===== src/rtl/smachine_io_pkg.sv =====
// Shared constants for the S-Machine switch/LED port: register offsets and default bus width.
package smachine_io_pkg;

  localparam int unsigned IO_DATA_W = 8;

  localparam logic [1:0] IO_SW_STATE   = 2'd0;
  localparam logic [1:0] IO_SW_EVENT   = 2'd1;
  localparam logic [1:0] IO_LED_OUT    = 2'd2;
  localparam logic [1:0] IO_LED_TOGGLE = 2'd3;

  // The window is four registers wide, so only the upper six address bits select it.
  function automatic logic io_in_window(input logic [7:0] addr, input logic [7:0] base);
    return addr[7:2] == base[7:2];
  endfunction

endpackage


===== src/rtl/smachine_debounce.sv =====
// One switch channel: 2-flop synchroniser, stability counter, debounced level and rise pulse.
module smachine_debounce #(
  parameter int unsigned DEBOUNCE_CYC = 4
) (
  input  logic i_clk,
  input  logic i_reset_n,
  input  logic i_enable,
  input  logic i_sw,
  output logic o_level,
  output logic o_rise
);

  localparam int unsigned CNT_W = $clog2(DEBOUNCE_CYC);
  localparam logic [CNT_W-1:0] CNT_MAX = CNT_W'(DEBOUNCE_CYC - 1);

  logic             r_meta;
  logic             r_sync;
  logic             r_level;
  logic [CNT_W-1:0] r_cnt;
  logic             w_differ;
  logic             w_expire;

  assign w_differ = r_sync != r_level;
  assign w_expire = i_enable && w_differ && (r_cnt == CNT_MAX);

  always_ff @(posedge i_clk or negedge i_reset_n) begin
    if (!i_reset_n) begin
      r_meta  <= 1'b0;
      r_sync  <= 1'b0;
      r_level <= 1'b0;
      r_cnt   <= '0;
    end else begin
      r_meta <= i_sw;
      r_sync <= r_meta;
      // Synchroniser free-runs; the debounce state freezes while disabled.
      if (i_enable) begin
        if (!w_differ) begin
          r_cnt <= '0;
        end else if (r_cnt == CNT_MAX) begin
          r_level <= r_sync;
          r_cnt   <= '0;
        end else begin
          r_cnt <= r_cnt + 1'b1;
        end
      end
    end
  end

  assign o_level = r_level;
  // Combinational so the event flag sets on the same edge as the level changes.
  assign o_rise  = w_expire && r_sync;

endmodule


===== src/rtl/smachine_io_port.sv =====
// Memory-mapped switch/LED port for the S-Machine CPU with a 4-register bus window.
// Optional interrupt and IRQ_MASK register are enabled by defining SMACHINE_IO_IRQ_EN.
module smachine_io_port
  import smachine_io_pkg::*;
#(
  parameter int unsigned N_SW         = 2,
  parameter int unsigned N_LED        = 2,
  parameter int unsigned DATA_W       = IO_DATA_W,
  parameter int unsigned DEBOUNCE_CYC = 4,
  parameter logic [7:0]  BASE_ADDR    = 8'hF0
) (
  input  logic              clk,
  input  logic              reset_n,
  input  logic              enable,
  input  logic [7:0]        addr,
  input  logic [DATA_W-1:0] wdata,
  input  logic              wr,
  input  logic              rd,
  output logic [DATA_W-1:0] rdata,
  output logic              ack,
  input  logic [N_SW-1:0]   switch,
  output logic [N_LED-1:0]  led
`ifdef SMACHINE_IO_IRQ_EN
  ,
  output logic              irq
`endif
);

  if (N_SW < 1 || N_SW > DATA_W) begin : g_bad_n_sw
    $error("N_SW must be in 1..DATA_W");
  end
  if (N_LED < 1 || N_LED > DATA_W) begin : g_bad_n_led
    $error("N_LED must be in 1..DATA_W");
  end
  if (DEBOUNCE_CYC < 2) begin : g_bad_debounce
    $error("DEBOUNCE_CYC must be at least 2");
  end
  if (BASE_ADDR[1:0] != 2'b00) begin : g_bad_base
    $error("BASE_ADDR must be 4-register aligned");
  end

  logic [N_SW-1:0]   w_level;
  logic [N_SW-1:0]   w_rise;
  logic              w_hit;
  logic              w_wr;
  logic              w_rd;
  logic [1:0]        w_off;
  logic [N_SW-1:0]   w_clr;
  logic [N_SW-1:0]   w_event_d;
  logic [DATA_W-1:0] w_rd_val;
  logic              w_unused;

  logic [DATA_W-1:0] r_rdata;
  logic              r_ack;
  logic [N_LED-1:0]  r_led;
  logic [N_SW-1:0]   r_event;
`ifdef SMACHINE_IO_IRQ_EN
  logic [N_SW-1:0]   r_mask;
  logic              r_irq;
  logic              w_mask_wr;
`endif

  for (genvar i = 0; i < N_SW; i++) begin : g_sw
    smachine_debounce #(
      .DEBOUNCE_CYC(DEBOUNCE_CYC)
    ) u_debounce (
      .i_clk    (clk),
      .i_reset_n(reset_n),
      .i_enable (enable),
      .i_sw     (switch[i]),
      .o_level  (w_level[i]),
      .o_rise   (w_rise[i])
    );
  end

  // A simultaneous wr/rd is a write; a disabled block ignores the bus entirely.
  assign w_hit = enable && io_in_window(addr, BASE_ADDR);
  assign w_wr  = w_hit && wr;
  assign w_rd  = w_hit && rd && !wr;
  assign w_off = addr[1:0];

  assign w_clr     = (w_wr && w_off == IO_SW_EVENT) ? wdata[N_SW-1:0] : '0;
  // Set wins over a same-cycle W1C on the same bit.
  assign w_event_d = (r_event & ~w_clr) | w_rise;

`ifdef SMACHINE_IO_IRQ_EN
  assign w_mask_wr = w_wr && w_off == IO_LED_TOGGLE && wdata[DATA_W-1];
`endif

  always_comb begin
    w_rd_val = '0;
    unique case (w_off)
      IO_SW_STATE:   w_rd_val[N_SW-1:0]  = w_level;
      IO_SW_EVENT:   w_rd_val[N_SW-1:0]  = r_event;
      IO_LED_OUT:    w_rd_val[N_LED-1:0] = r_led;
      IO_LED_TOGGLE: begin
`ifdef SMACHINE_IO_IRQ_EN
        w_rd_val[N_SW-1:0] = r_mask;
`endif
      end
    endcase
  end

  always_ff @(posedge clk or negedge reset_n) begin
    if (!reset_n) begin
      r_rdata <= '0;
      r_ack   <= 1'b0;
      r_led   <= '0;
      r_event <= '0;
    end else begin
      r_ack   <= w_wr || w_rd;
      r_event <= w_event_d;
      if (w_rd) begin
        r_rdata <= w_rd_val;
      end
      if (w_wr) begin
        unique case (w_off)
          IO_LED_OUT: r_led <= wdata[N_LED-1:0];
          IO_LED_TOGGLE: begin
`ifdef SMACHINE_IO_IRQ_EN
            if (!wdata[DATA_W-1]) begin
              r_led <= r_led ^ wdata[N_LED-1:0];
            end
`else
            r_led <= r_led ^ wdata[N_LED-1:0];
`endif
          end
          default: ;
        endcase
      end
    end
  end

`ifdef SMACHINE_IO_IRQ_EN
  always_ff @(posedge clk or negedge reset_n) begin
    if (!reset_n) begin
      r_mask <= '0;
      r_irq  <= 1'b0;
    end else begin
      if (w_mask_wr) begin
        r_mask <= wdata[N_SW-1:0];
      end
      r_irq <= |(r_event & r_mask);
    end
  end

  assign irq = r_irq;
`endif

  assign rdata = r_rdata;
  assign ack   = r_ack;
  assign led   = r_led;

  // Data bits above the implemented widths are intentionally ignored.
  assign w_unused = ^wdata;

endmodule

===== config.mk =====
export PLATFORM = ihp-sg13g2
export DESIGN_NAME = smachine_io_port
export DESIGN_NICKNAME = d
export VERILOG_FILES = /design/src/rtl/smachine_io_pkg.sv /design/src/rtl/smachine_debounce.sv /design/src/rtl/smachine_io_port.sv
export SDC_FILE = /design/constraint.sdc
export NUM_CORES = 1
export LEC_CHECK = 0
export ABC_AREA = 0
export BUFFER_PORTS_ARGS = -buffer_cell sg13g2_buf_2
export CELL_PAD_IN_SITES_DETAIL_PLACEMENT = 1
export CELL_PAD_IN_SITES_GLOBAL_PLACEMENT = 2
export CORE_MARGIN = 25
export CORE_UTILIZATION = 32
export CTS_BUF_LIST = sg13g2_buf_4
export DETAILED_ROUTE_END_ITERATION = 16
export PLACE_DENSITY = 0.89
export SLEW_MARGIN = 0
export SYNTH_ARGS = -nofsm -noshare
export SYNTH_HDL_FRONTEND = slang
export SYNTH_HIERARCHICAL = 1
export SYNTH_SLANG_ARGS = --single-unit
export TNS_END_PERCENT = 100

===== constraint.sdc =====
create_clock -name clk -period 1 [get_ports clk]
set_input_delay 0.15 -clock clk [delete_from_list [all_inputs] [get_ports clk]]
set_output_delay 0.15 -clock clk [all_outputs]
set_load 0.01 [all_outputs]

# After elaboration in Yosys (flattened, before gate mapping)
# Index checks and enable logic that the tools add are counted.
# Widths: inputs -> output; s select.
[classes]
mux = 7
mul = 0
shifts = 0
order_cmp = 0
n_eq_ne = 8
n_bitwise = 4
addsub = 2
reduce_logical = 18
div_mod_pow = 0
[op_table]
columns = ["op", "n"]
rows = [
  ["$logic_and 1x1->1", 11],
  ["$mux 2", 5],
  ["$eq 2x2->1 const B", 4],
  ["$eq 6x6->1 const B", 1],
  ["$pmux 2 s3", 1],
  ["$reduce_and 3->1", 2],
  ["$add 2x1->2 const B", 2],
  ["$pmux 2 s2", 1],
  ["$and 2x2->2", 1],
  ["$eq 2x1->1 const B", 1],
  ["$logic_not 2->1", 1],
  ["$ne 1x1->1", 2],
  ["$not 2->2", 1],
  ["$or 2x2->2", 1],
  ["$reduce_and 2->1", 1],
  ["$reduce_bool 2->1", 1],
  ["$xor 2x2->2", 1],
  ["$logic_not 1->1", 1],
  ["$logic_or 1x1->1", 1],
]
[totals]
output_inout_bits = 11
latch_bits = 0
ramBits = 0
mem_count = 0
rom_bits = 0
in_bits = 23
ff_bits = 17

# Depth between registers and ports, before layout
# Gate-level depths: netlist (run 1).
[depth]
depth_word = 8
depth_mapped = 4
ltp_nobuf = 4

# Modules after synthesis
# Netlist (run 1), hierarchy kept.
[modules_own_cells]
columns = ["mod", "instances", "cells_each", "area_per_inst_um2"]
rows = [
  ["smachine_io_port", 1, 47, 729.3],
  ["smachine_debounce", 2, 16, 361.1],
]

# Worst setup path after synthesis (run 1)
# No wires, ideal clock.
[synth_timing]
path_kind = "input to register"
startpoint = "input port enable"
endpoint = "register r_rdata[0], in the netlist rdata[0]"
path_slack_ns = 0.090
arrival_ns = 0.788
required_time_ns = 0.878
setup_ns = 0.122
cell_stages = 4
cell_sequence = "nand4_1 > nor4_2 > and2_1 > mux2_1"
[synth_via]
elab_chain_len = 3
[synth_rtl]
columns = ["element", "line_no", "source"]
rows = [
  ["start: declaration", "smachine_io_port.sv:14", "input logic enable,"],
  ["$logic_and 1x1->1", "smachine_io_port.sv:77", "assign w_hit = enable && io_in_window(addr, BASE_ADDR);"],
  ["$logic_and 1x1->1 (2 in series)", "smachine_io_port.sv:79", "assign w_rd = w_hit && rd && !wr;"],
  ["end signal: assignment", "smachine_io_port.sv:114", "r_rdata <= w_rd_val;"],
  ["end: declaration", "smachine_io_port.sv:53", "logic [DATA_W-1:0] r_rdata;"],
]
# No other way between the ends.
# A chain may end at the register's enable or synchronous reset.

# Worst setup path after layout (run 1)
[layout_timing]
startpoint = "input port enable"
endpoint = "register r_rdata[1], in the netlist rdata[1]"
# The elaborated chain is that of the path after synthesis.

==> out/results.tsv, run 1 <==
stage	metric	value	unit
run_status	status	complete, no violations	
critical_path	Buf/Inv on CP	2	
finish	fraction of layout cells with a size suffix above 1	25.9	%
power	internal power	1.46	mW
clock_tree	clock sink count	17	
synth	top cell type's share of synthesized area	57.4	%
die	initial core utilization	33.9	%
critical_path	Worst Setup Path Type	input pin to flip-flop	
job	Max Cap Viol	0	
hold_path	hold path depth	1	
timing	final hold slack	0.0494	ns
die	Die ar.	13800	µm²
synth	top cells by count, synth	dfrbpq_1, o21ai_1, buf_1, inv_1, nand4_1	
synth	Mapped Area	1450	µm²
finish	Final Util	41.3	%
power	Net Sw Power	0.376	mW
global_route	vias in the first global route	663	
hold_path	worst hold start	switch[1]	
timing	Slew HR	93.2	%
die	core area	4290	µm²
drt	drt via density	5.51	
drt	via count	617	
global_route	GRT Residual Overflow	0	
synth	Ys Warns	5	
timing	setup ws final	0.170	ns
clock_tree	Clock transition at path regs	0.04	ns
critical_path	Required @ worst endpoint	1.07	ns
synth	Most used DFF post-synth	dfrbpq_1	
global_route	pin count of the biggest net entering global routing	9	
power	Leak	154	nW
hold_path	hold-critical path endpoint	g_sw[1].u_debounce/r_meta$_DFF_PN0_	
drt	# DRC	0	
clock_tree	Max H-tree Level	2	
critical_path	Slowest-stage cell, CP	mux2_1	
drt	Initial DRC Count	28	
timing	fmax	1.20	GHz
clock_tree	CTS tree	built	
placement	Post-DP HPWL	2530	µm
drt	wire per inst	28.3	µm
die	Die Height	117	µm
timing	final hold vios	0	
global_route	All-Layer GR Usage	3.44	%
die	Top Ports	34	
power	Gate power share	14.1	%
timing	RSZ-0062 raised after global routing	false	
clock_tree	Max Root-Sink Buffers	2	
synth	post-synth cell types	20	
timing	pins over their slew limit	0	
power	power share of the clock group	19.7	%
timing	measured slew at the worst slew-check pin	0.171	ns
timing	crit path time final	0.830	ns
synth	Area contributors post-synth	dfrbpq_1, mux2_1, o21ai_1	
power	Reg power frac	66.2	%
drt	post-route ant nets	0	
synth	count leader, synth	dfrbpq_1	
critical_path	reg2reg end	rdata[1]$_DFFE_PN0P_	
hold_path	min-delay worst type	input pin to flip-flop	
critical_path	reg-to-reg startpoint	g_sw[1].u_debounce/o_level$_DFFE_PN0P_	
die	DIE WIDTH	117	µm
drt	Detailed Route WL	3170	µm
clock_tree	Hold-fix buffers, CTS	0	
global_route	first-pass GRT wire length	4870	µm
clock_tree	CTS buffer count	5	
power	Power Density	1040	nW/µm²
critical_path	crit-path cells	buf_2, nand4_1, nor4_2, buf_4, and2_1, mux2_1	
die	Rows	17	
placement	gpl congestion	0.509	
critical_path	Crit path largest cell delay	0.16	ns
finish	area delta synth->final	21.9	%
critical_path	crit end category	flip-flop	
clock_tree	Root Buffer Master	buf_4	
global_route	antenna violations before repair	0	
critical_path	worst reg-to-reg setup slack	0.26	ns
timing	fin crit share	83.0	%
synth	Syn Inst Count	79	
critical_path	critical path arrival	0.90	ns
finish	antenna fix cells	0	
critical_path	Worst setup SP type	input pin	
clock_tree	# resized after CTS	0	
clock_tree	worst-skew pair later-pin latency	0.19	ns
synth	post-synthesis sequential area ratio	57.4	%
timing	Setup violations, final	0	
finish	Fillers	309	
critical_path	worst r2r path cells	4	
timing	Worst Skew	0.00655	ns
power	maximum vdd drop	0.00934	V
drt	TritonRoute pass-1 iters	3	
placement	Port Buffers	21	
synth	syn_area_per_cell	18.4	µm²
synth	post-synth top area cell	dfrbpq_1	
placement	Setup WS pre-CTS	-0.0363	ns
timing	max-fanout violation count	0	
power	Power Total	1.84	mW
critical_path	CP top delay family	simple AND/OR/NAND/NOR gates	
synth	Synth Register Bits	17	
clock_tree	Post CTS Setup Buffer Count	0	
finish	Final #Nets	134	
die	tap cells	0	
critical_path	worst-path maximum fanout	7	
power	Sw Ratio	20.5	%
## metrics by stage
step,TNS [ns],cells,cell area (µm²)
2_1_floorplan,0,84,1490
3_3_place_gp,-0.0466,104,1680
3_5_place_dp,-0.104,104,1680
4_1_cts,0,112,1770
5_1_grt,0,112,1770
6_report,0,112,1770
## registers in the layout, indices dropped and copies added (netlist names)
name,flops
ack,1
g_sw.u_debounce/o_level,2
g_sw.u_debounce/r_cnt,4
g_sw.u_debounce/r_meta,2
g_sw.u_debounce/r_sync,2
led,2
r_event,2
rdata,2
## cells in the final DEF (no fill, tap or decap), drive strengths merged
cell type	instances
and2	3
a22oi	2
nand4	5
a21oi	4
a221oi	2
mux2	4
a21o	2
and3	1
nand2	2
nor2b	4
tielo	6
o21ai	7
nor3	2
dfrbpq	17
inv	9
nand2b	4
xnor2	2
nor4	1
nand3	4
buf	31
## power groups by stage
stage,clock (mW),combinational [mW],sequential (mW)
after global placement,0,0.236,1.21
after global routing,0.404,0.289,1.23
final,0.363,0.259,1.22
after floorplan,0,0.174,1.20
after CTS,0.373,0.261,1.22
after detailed placement,0,0.256,1.22
## cell type report
type                    count  area (µm²)  area share [%]
flip-flops and latches     17         833            47.1
repair buffers             26         236            13.3
multi-input cells          49         535            30.3
inverters                   6        32.7            1.85
tie cells                   6        43.5            2.46
clock inverters             3        16.3           0.923
clock buffers               5        72.6            4.10
## how the worst max path moves through the flow
stage           start                    to  slack [ns]  cells past startpoint
2_1_floorplan  enable  rdata[0]$_DFFE_PN0P_        0.09                      4
3_3_place_gp   enable  rdata[1]$_DFFE_PN0P_       -0.02                      6
3_5_place_dp   enable  rdata[1]$_DFFE_PN0P_       -0.04                      6
4_1_cts        enable  rdata[1]$_DFFE_PN0P_        0.16                      6
5_1_grt        enable    led[1]$_DFFE_PN0P_        0.13                      6
6_report       enable  rdata[1]$_DFFE_PN0P_        0.17                      6
## layer usage
metal | track usage [%] | routed length (µm)
Metal5 | 0 | 0
Metal4 | 0 | 0
Metal3 | 4.90 | 1280
Metal2 | 9.39 | 1890
## logic make-up after synthesis
group	share of synthesized area, %
AND/OR/NAND/NOR	17.8
AO/OA/AOI/OAI	12.1
flip-flops	57.4
buffers and inverters	5.25
multiplexers	5.00
XOR/XNOR	2.00
other	0.500
(Power assumes the default switching activity.)
==> run 2, diff against run 1 <==
Clock period 1 ns to 0.8 ns, I/O delays scaled along.
==> run 2 against run 1 <==
Effect of this change:
- sequential power rose by 25%
- combinational power grew 30%
- core utilization is 1.9 points higher
- routed wire length down 0.85%
- highest routed layer is now Metal4
- register-to-register slack got worse by 0.19 ns
- via count grew 7.8%
- global-route usage barely moved
- clock-buffer cell count unchanged
- setup slack worse by 0.13 ns
==> out/results.tsv, run 2 (synthesis gave the netlist of run 1 again) <==
stage	metric	value	unit	change
run_status	status	complete, no violations		
power	Leak	150	nW	-3.0%
timing	fmax	1.31	GHz	
power	maximum vdd drop	0.00593	V	-36%
critical_path	crit-path cells	buf_2, nand4_1, nor4_2, buf_2, nand4_1, a21o_1		
placement	placed insts	106		+1.9%
placement	gpl congestion	0.521		+2.4%
drt	post-route ant nets	0		unchanged
die	Die ar.	13800	µm²	unchanged
die	Rows	17		unchanged
global_route	All-Layer GR Usage	3.41	%	-0.029 points
finish	fraction of layout cells with a size suffix above 1	26.5	%	+0.60 points
drt	TritonRoute pass-1 iters	3		unchanged
clock_tree	Root Buffer Master	buf_4		
critical_path	Crit path largest cell delay	0.14	ns	-0.02 ns
global_route	first-pass GRT wire length	4950	µm	+1.6%
clock_tree	Max Root-Sink Buffers	2		unchanged
global_route	vias in the first global route	733		+11%
clock_tree	worst-skew pair later-pin latency	0.19	ns	about the same
die	Die Height	117	µm	unchanged
clock_tree	CTS tree	built		
clock_tree	Clock transition at path regs	0.04	ns	about the same
die	initial core utilization	33.9	%	unchanged
timing	crit path time final	0.761	ns	
finish	Final #Nets	139		+3.7%
die	tap cells	0		unchanged
drt	Initial DRC Count	30		+7.1%
job	Max Cap Viol	0		unchanged
clock_tree	Max H-tree Level	2		unchanged
timing	final hold vios	0		unchanged
finish	most common cell after layout, fill and taps aside	buf_2		
critical_path	Slowest-stage cell, CP	nor4_2		
clock_tree	CTS buffer count	5		unchanged
timing	pins over their slew limit	0		unchanged
die	DIE WIDTH	117	µm	unchanged
drt	Detailed Route WL	3140	µm	-0.85%
timing	setup_tns	0	ns	unchanged
finish	Largest register FFs	4		unchanged
global_route	antenna violations before repair	0		unchanged
finish	Top reg by flops	g_sw.u_debounce/r_cnt		
global_route	pin count of the biggest net entering global routing	9		unchanged
drt	# DRC	0		unchanged
finish	most frequent cells in the layout	buf_2, dfrbpq_1, inv_1		
timing	fin crit share	95.1	%	
drt	via count	665		+7.8%
power	Power Density	1250	nW/µm²	+20%
drt	wire per inst	26.8	µm	-5.1%
timing	RSZ-0062 raised after global routing	true		
placement	Port Buffers	21		unchanged
die	Top Ports	34		unchanged
timing	final hold slack	0.0175	ns	-0.0319 ns
critical_path	worst-path maximum fanout	6		-1
finish	Final Non-Filler Cells	117		+4.5%
critical_path	Required @ worst endpoint	0.87	ns	-0.20 ns
power	Power Total	2.31	mW	+26%
global_route	GRT Residual Overflow	0		unchanged
clock_tree	clock sink count	17		unchanged
drt	drt via density	5.68		+3.2%
timing	max-fanout violation count	0		unchanged
finish	area delta synth->final	27.5	%	
timing	Worst Skew	0.00121	ns	-0.00534 ns
critical_path	Worst setup SP type	input pin		
critical_path	Critical Path Source	addr[7]		
critical_path	crit end category	flip-flop		
die	core area	4290	µm²	unchanged
critical_path	reg-to-reg startpoint	g_sw[0].u_debounce/o_level$_DFFE_PN0P_		
timing	Setup violations, final	0		unchanged
finish	antenna fix cells	0		unchanged
timing	Slew HR	92.0	%	-1.2 points
hold_path	min-delay worst type	input pin to flip-flop		
critical_path	Worst Setup Path Type	input pin to flip-flop		
critical_path	critical path arrival	0.84	ns	-0.06 ns
timing	measured slew at the worst slew-check pin	0.200	ns	+0.0291 ns
placement	Post-DP HPWL	2530	µm	+0.13%
hold_path	worst hold start	switch[1]		
==> run 2: cell types whose count changed in the layout (fill, tap and decap cells not counted) <==
cell	previous run	this run
buf_4	6	5
buf_16	0	1
nor2b_2	0	1
dfrbpq_1	17	16
dfrbpq_2	0	1
dlygate4sd3_1	0	1
nor2b_1	4	3
buf_1	3	7
==> run 2: critical path, delay by kind of cell <==
| family | cells | cell delay (ns) |
|---|---|---|
| AND/OR/NAND/NOR | 3 | 0.38 |
| AO/OA/AOI/OAI | 1 | 0.14 |
| buffers and inverters | 2 | 0.19 |
==> run 2: worst paths after layout <==
path                                                           endpoint  slack (ns)  depth (start not counted)
worst max-delay path                               r_event[1]$_DFF_PN0_        0.04                          6
worst max register to register                     rdata[0]$_DFFE_PN0P_        0.07                          4
min in group asynchronous           g_sw[0].u_debounce/r_meta$_DFF_PN0_        0.12                          1
max in group asynchronous       g_sw[0].u_debounce/r_cnt[0]$_DFFE_PN0P_        0.43                          2
worst min register to register      g_sw[1].u_debounce/r_sync$_DFF_PN0_        0.20                          0
worst min-delay path                g_sw[1].u_debounce/r_meta$_DFF_PN0_        0.02                          1
==> run 2: layout make-up <==
type / count / area, µm²
fillers: 303 / 2440
flip-flops and latches: 17 / 835
multi-input cells: 49 / 539
repair buffers: 31 / 312
clock buffers: 5 / 72.6
tie cells: 6 / 43.5
inverters: 6 / 32.7
clock inverters: 3 / 16.3
==> run 2: per-stage QoR <==
step | cell area [µm²] | util, % | setup slack (ns)
4_1_cts | 1780 | 41.5 | 0.0187
6_report | 1850 | 43.2 | 0.0392
5_1_grt | 1850 | 43.2 | -0.00107
3_3_place_gp | 1690 | 39.4 | -0.181
3_5_place_dp | 1690 | 39.4 | -0.183
2_1_floorplan | 1490 | - | -0.0726
==> run 2: report_power, final <==
part	internal [mW]	switching (mW)
Clock	0.241	0.211
Sequential	1.42	0.109
Combinational	0.198	0.138
==> run 2: what timing repair did <==
| action | in CTS | in global routing |
|---|---|---|
| setup buffers | 0 | 2 |
| hold buffers | 0 | 1 |
| resized for setup | 0 | 4 |
| endpoints found under the setup margin | 0 | 4 |
| endpoints found under the hold margin | 0 | 1 |
==> run 2: routing by layer <==
metal   track usage [%]  vias to the layer above  wire length [µm]
Metal5                0                        -                 0
Metal4                0                        0                23
Metal3             6.32                        4              1660
Metal2             7.41                      304              1460
Metal1                -                      357                 -
==> run 3, diff against run 2 <==
Settings changed: SYNTH_HIERARCHICAL 1 to not set.
==> run 3 against run 2 <==
Effect of this change:
- clock power shrank 1%
- synthesized area grew 4.0%
- clock skew grew 0.0036 ns
- routed wire length grew 1.9%
- total power is essentially flat
- non-clock buffer count grew 5
- clock-buffer cell count is the same
- combinational power grew 4%
- critical path depth shrank 1
- cell count grew 10%
- worst hold slack gained 0.0057 ns
- die area grew 2.3%
- largest power group unchanged
==> out/results.tsv, run 3 <==
stage	metric	value	unit	change
synth	syn_area_per_cell	17.2	µm²	-6.6%
clock_tree	Max Root-Sink Buffers	2		unchanged
die	Top Ports	34		unchanged
global_route	All-Layer GR Usage	3.22	%	-0.19 points
timing	pins over their slew limit	0		unchanged
synth	Simple-Gate Fraction of Synth Area	20.6	%	+2.8 points
clock_tree	CTS buffer count	5		unchanged
global_route	first-pass GRT wire length	4850	µm	-2.0%
power	Leak	150	nW	about the same
timing	measured slew at the worst slew-check pin	0.196	ns	-0.00413 ns
synth	post-synth top area cell	dfrbpq_1		
clock_tree	clock sink count	17		unchanged
synth	largest family of logic cells by synthesized area	simple AND/OR/NAND/NOR gates		
drt	TritonRoute pass-1 iters	4		+1
clock_tree	Root Buffer Master	buf_4		
timing	Worst Skew	0.00485	ns	+0.00364 ns
die	DIE WIDTH	119	µm	+1.1%
finish	most frequent cells in the layout	buf_2, dfrbpq_1, buf_1		
timing	setup_tns	0	ns	unchanged
timing	setup ws final	0.0504	ns	+0.0112 ns
timing	fmax	1.33	GHz	+1.5%
job	Max Cap Viol	0		unchanged
die	Die Height	119	µm	+1.1%
finish	most common cell after layout, fill and taps aside	buf_2		
critical_path	reg-to-reg startpoint	g_sw[0].u_debounce.o_level$_DFFE_PN0P_		
critical_path	worst-path maximum fanout	3		-3
die	initial core utilization	34.5	%	+0.61 points
finish	cell area after layout	1890	µm²	+2.3%
drt	Detailed Route WL	3200	µm	+1.9%
clock_tree	Max H-tree Level	2		unchanged
synth	Syn Inst Count	88		+11%
synth	post-synthesis sequential area ratio	55.2	%	-2.2 points
finish	Final Non-Filler Cells	129		+10%
timing	max-fanout violation count	0		unchanged
synth	post-synthesis mux area share	4.81	%	-0.19 points
run_status	status	complete, no violations		
finish	Fillers	324		+6.9%
drt	Initial DRC Count	32		+6.7%
die	Die ar.	14100	µm²	+2.3%
synth	Ys Warns	1		-4
placement	placed insts	121		+14%
power	maximum vdd drop	0.00705	V	+19%
global_route	vias in the first global route	742		+1.2%
synth	fraction of the mapped netlist area in compound gates	11.4	%	-0.70 points
power	Power Total	2.31	mW	about the same
critical_path	Worst Setup Path Type	input pin to flip-flop		
finish	Final #Nets	151		+8.6%
critical_path	crit end category	flip-flop		
clock_tree	worst-skew pair later-pin latency	0.18	ns	about the same
critical_path	worst reg-to-reg setup slack	0.08	ns	about the same
die	tap cells	0		unchanged
critical_path	critical path arrival	0.81	ns	-0.03 ns
timing	crit path time final	0.750	ns	-0.0112 ns
synth	post-synth cell types	20		unchanged
timing	fin crit share	93.7	%	-1.4 points
drt	post-route ant nets	0		unchanged
synth	Synth Register Bits	17		unchanged
timing	Setup violations, final	0		unchanged
synth	count leader, synth	dfrbpq_1		
hold_path	worst hold start	switch[1]		
timing	final hold slack	0.0232	ns	+0.00567 ns
finish	register area	835	µm²	unchanged
critical_path	worst r2r path cells	4		unchanged
synth	xor-xnor portion of the synthesized cell area	1.92	%	-0.077 points
clock_tree	Post CTS Setup Buffer Count	0		unchanged
die	core area	4380	µm²	+2.2%
drt	drt via density	5.30		-6.7%
placement	Port Buffers	21		unchanged
finish	fraction of layout cells with a size suffix above 1	24.0	%	-2.5 points
timing	final hold vios	0		unchanged
placement	Post-DP HPWL	2650	µm	+4.5%
critical_path	Worst setup SP type	input pin		
critical_path	Critical Path Source	addr[4]		
finish	Final Util	43.2	%	about the same
timing	RSZ-0062 raised after global routing	false		
clock_tree	Clock transition at path regs	0.04	ns	about the same
synth	Mapped Area	1510	µm²	+4.0%
finish	area delta synth->final	25.4	%	
synth	top cell type's share of synthesized area	55.2	%	-2.2 points
finish	Top reg by flops	g_sw.u_debounce.r_cnt		
placement	gpl congestion	0.495		-4.9%
critical_path	CP endpoint	rdata[0]$_DFFE_PN0P_		
critical_path	Required @ worst endpoint	0.87	ns	about the same
placement	Placed Area	1790	µm²	+6.0%
clock_tree	Hold-fix buffers, CTS	0		unchanged
drt	# DRC	0		unchanged
finish	Multi-input gate area	595	µm²	+10%
global_route	GRT Residual Overflow	0		unchanged
finish	Largest register FFs	4		unchanged
timing	Slew HR	92.2	%	+0.16 points
clock_tree	CTS tree	built		
global_route	pin count of the biggest net entering global routing	9		unchanged
synth	top cells by count, synth	dfrbpq_1, o21ai_1, buf_1, nand2_1		
global_route	antenna violations before repair	0		unchanged
hold_path	min-delay worst type	input pin to flip-flop		
placement	Setup WS pre-CTS	-0.130	ns	+0.0527 ns
synth	Most used DFF post-synth	dfrbpq_1		
synth	Area contributors post-synth	dfrbpq_1, o21ai_1, mux2_1		
critical_path	reg2reg end	rdata[0]$_DFFE_PN0P_		
drt	wire per inst	24.8	µm	-7.6%
drt	via count	684		+2.9%
finish	antenna fix cells	0		unchanged
die	Rows	17		unchanged
power	Power Density	1220	nW/µm²	-2.3%
run 3: changes by cell type after synthesis, moves of 3 or more:
cell / change
o21ai_1: +3
nand4_1: -5
and2_1: -3
nand2_1: +6
nand3b_1: +3
run 3: repair_timing:
item | in CTS | in global routing
gates resized for setup | 0 | 2
endpoints found under the hold margin | 0 | 0
setup endpoints to repair | 0 | 2
run 3: per-layer routing:
layer	vias to the layer above	track usage (%)	routed length, µm
Metal1	382	-	-
Metal2	290	7.98	1830
Metal3	10	5.23	1350
Metal4	2	0	24
Metal5	-	0	1
run 3: where the power goes:
group | switching, mW | internal (mW)
combinational | 0.150 | 0.199
sequential | 0.104 | 1.41
clock | 0.207 | 0.241
total | 0.461 | 1.85
run 3: cell families (layout without fill, tap and decap cells):
kind of cell / Yosys count / after routing
and+or+nand+nor: 33 / 33
AOI/OAI and AO/OA: 18 / 18
DFF: 17 / 17
buffers and inverters: 13 / 49
muxes: 4 / 4
xor gates and xnor gates: 2 / 2
other: 1 / 6
run 3: worst max-delay path: stages:
cell and delay, ns:
buf_2 0.05, nand3_1 0.14, or3_1 0.20, nor3_2 0.11, mux2_1 0.18
run 3: cell type report:
class	instances	area share (%)
multi-input cells	57	31.4
clock inverters	3	0.863
repair buffers	36	16.0
tie cells	6	2.30
inverters	5	1.44
flip-flops and latches	17	44.1
clock buffers	5	3.84
run 3: how the worst min path moves through the flow:
| stage | slack (ns) | cells past startpoint | to |
|---|---|---|---|
| after floorplan | 0.15 | 0 | g_sw[0].u_debounce.r_meta$_DFF_PN0_ |
| after global placement | 0.19 | 0 | g_sw[1].u_debounce.r_sync$_DFF_PN0_ |
| after detailed placement | 0.19 | 0 | g_sw[1].u_debounce.r_sync$_DFF_PN0_ |
| after CTS | 0.02 | 1 | g_sw[1].u_debounce.r_meta$_DFF_PN0_ |
| after global routing | 0.009 | 1 | g_sw[0].u_debounce.r_meta$_DFF_PN0_ |
| final | 0.02 | 1 | g_sw[1].u_debounce.r_meta$_DFF_PN0_ |
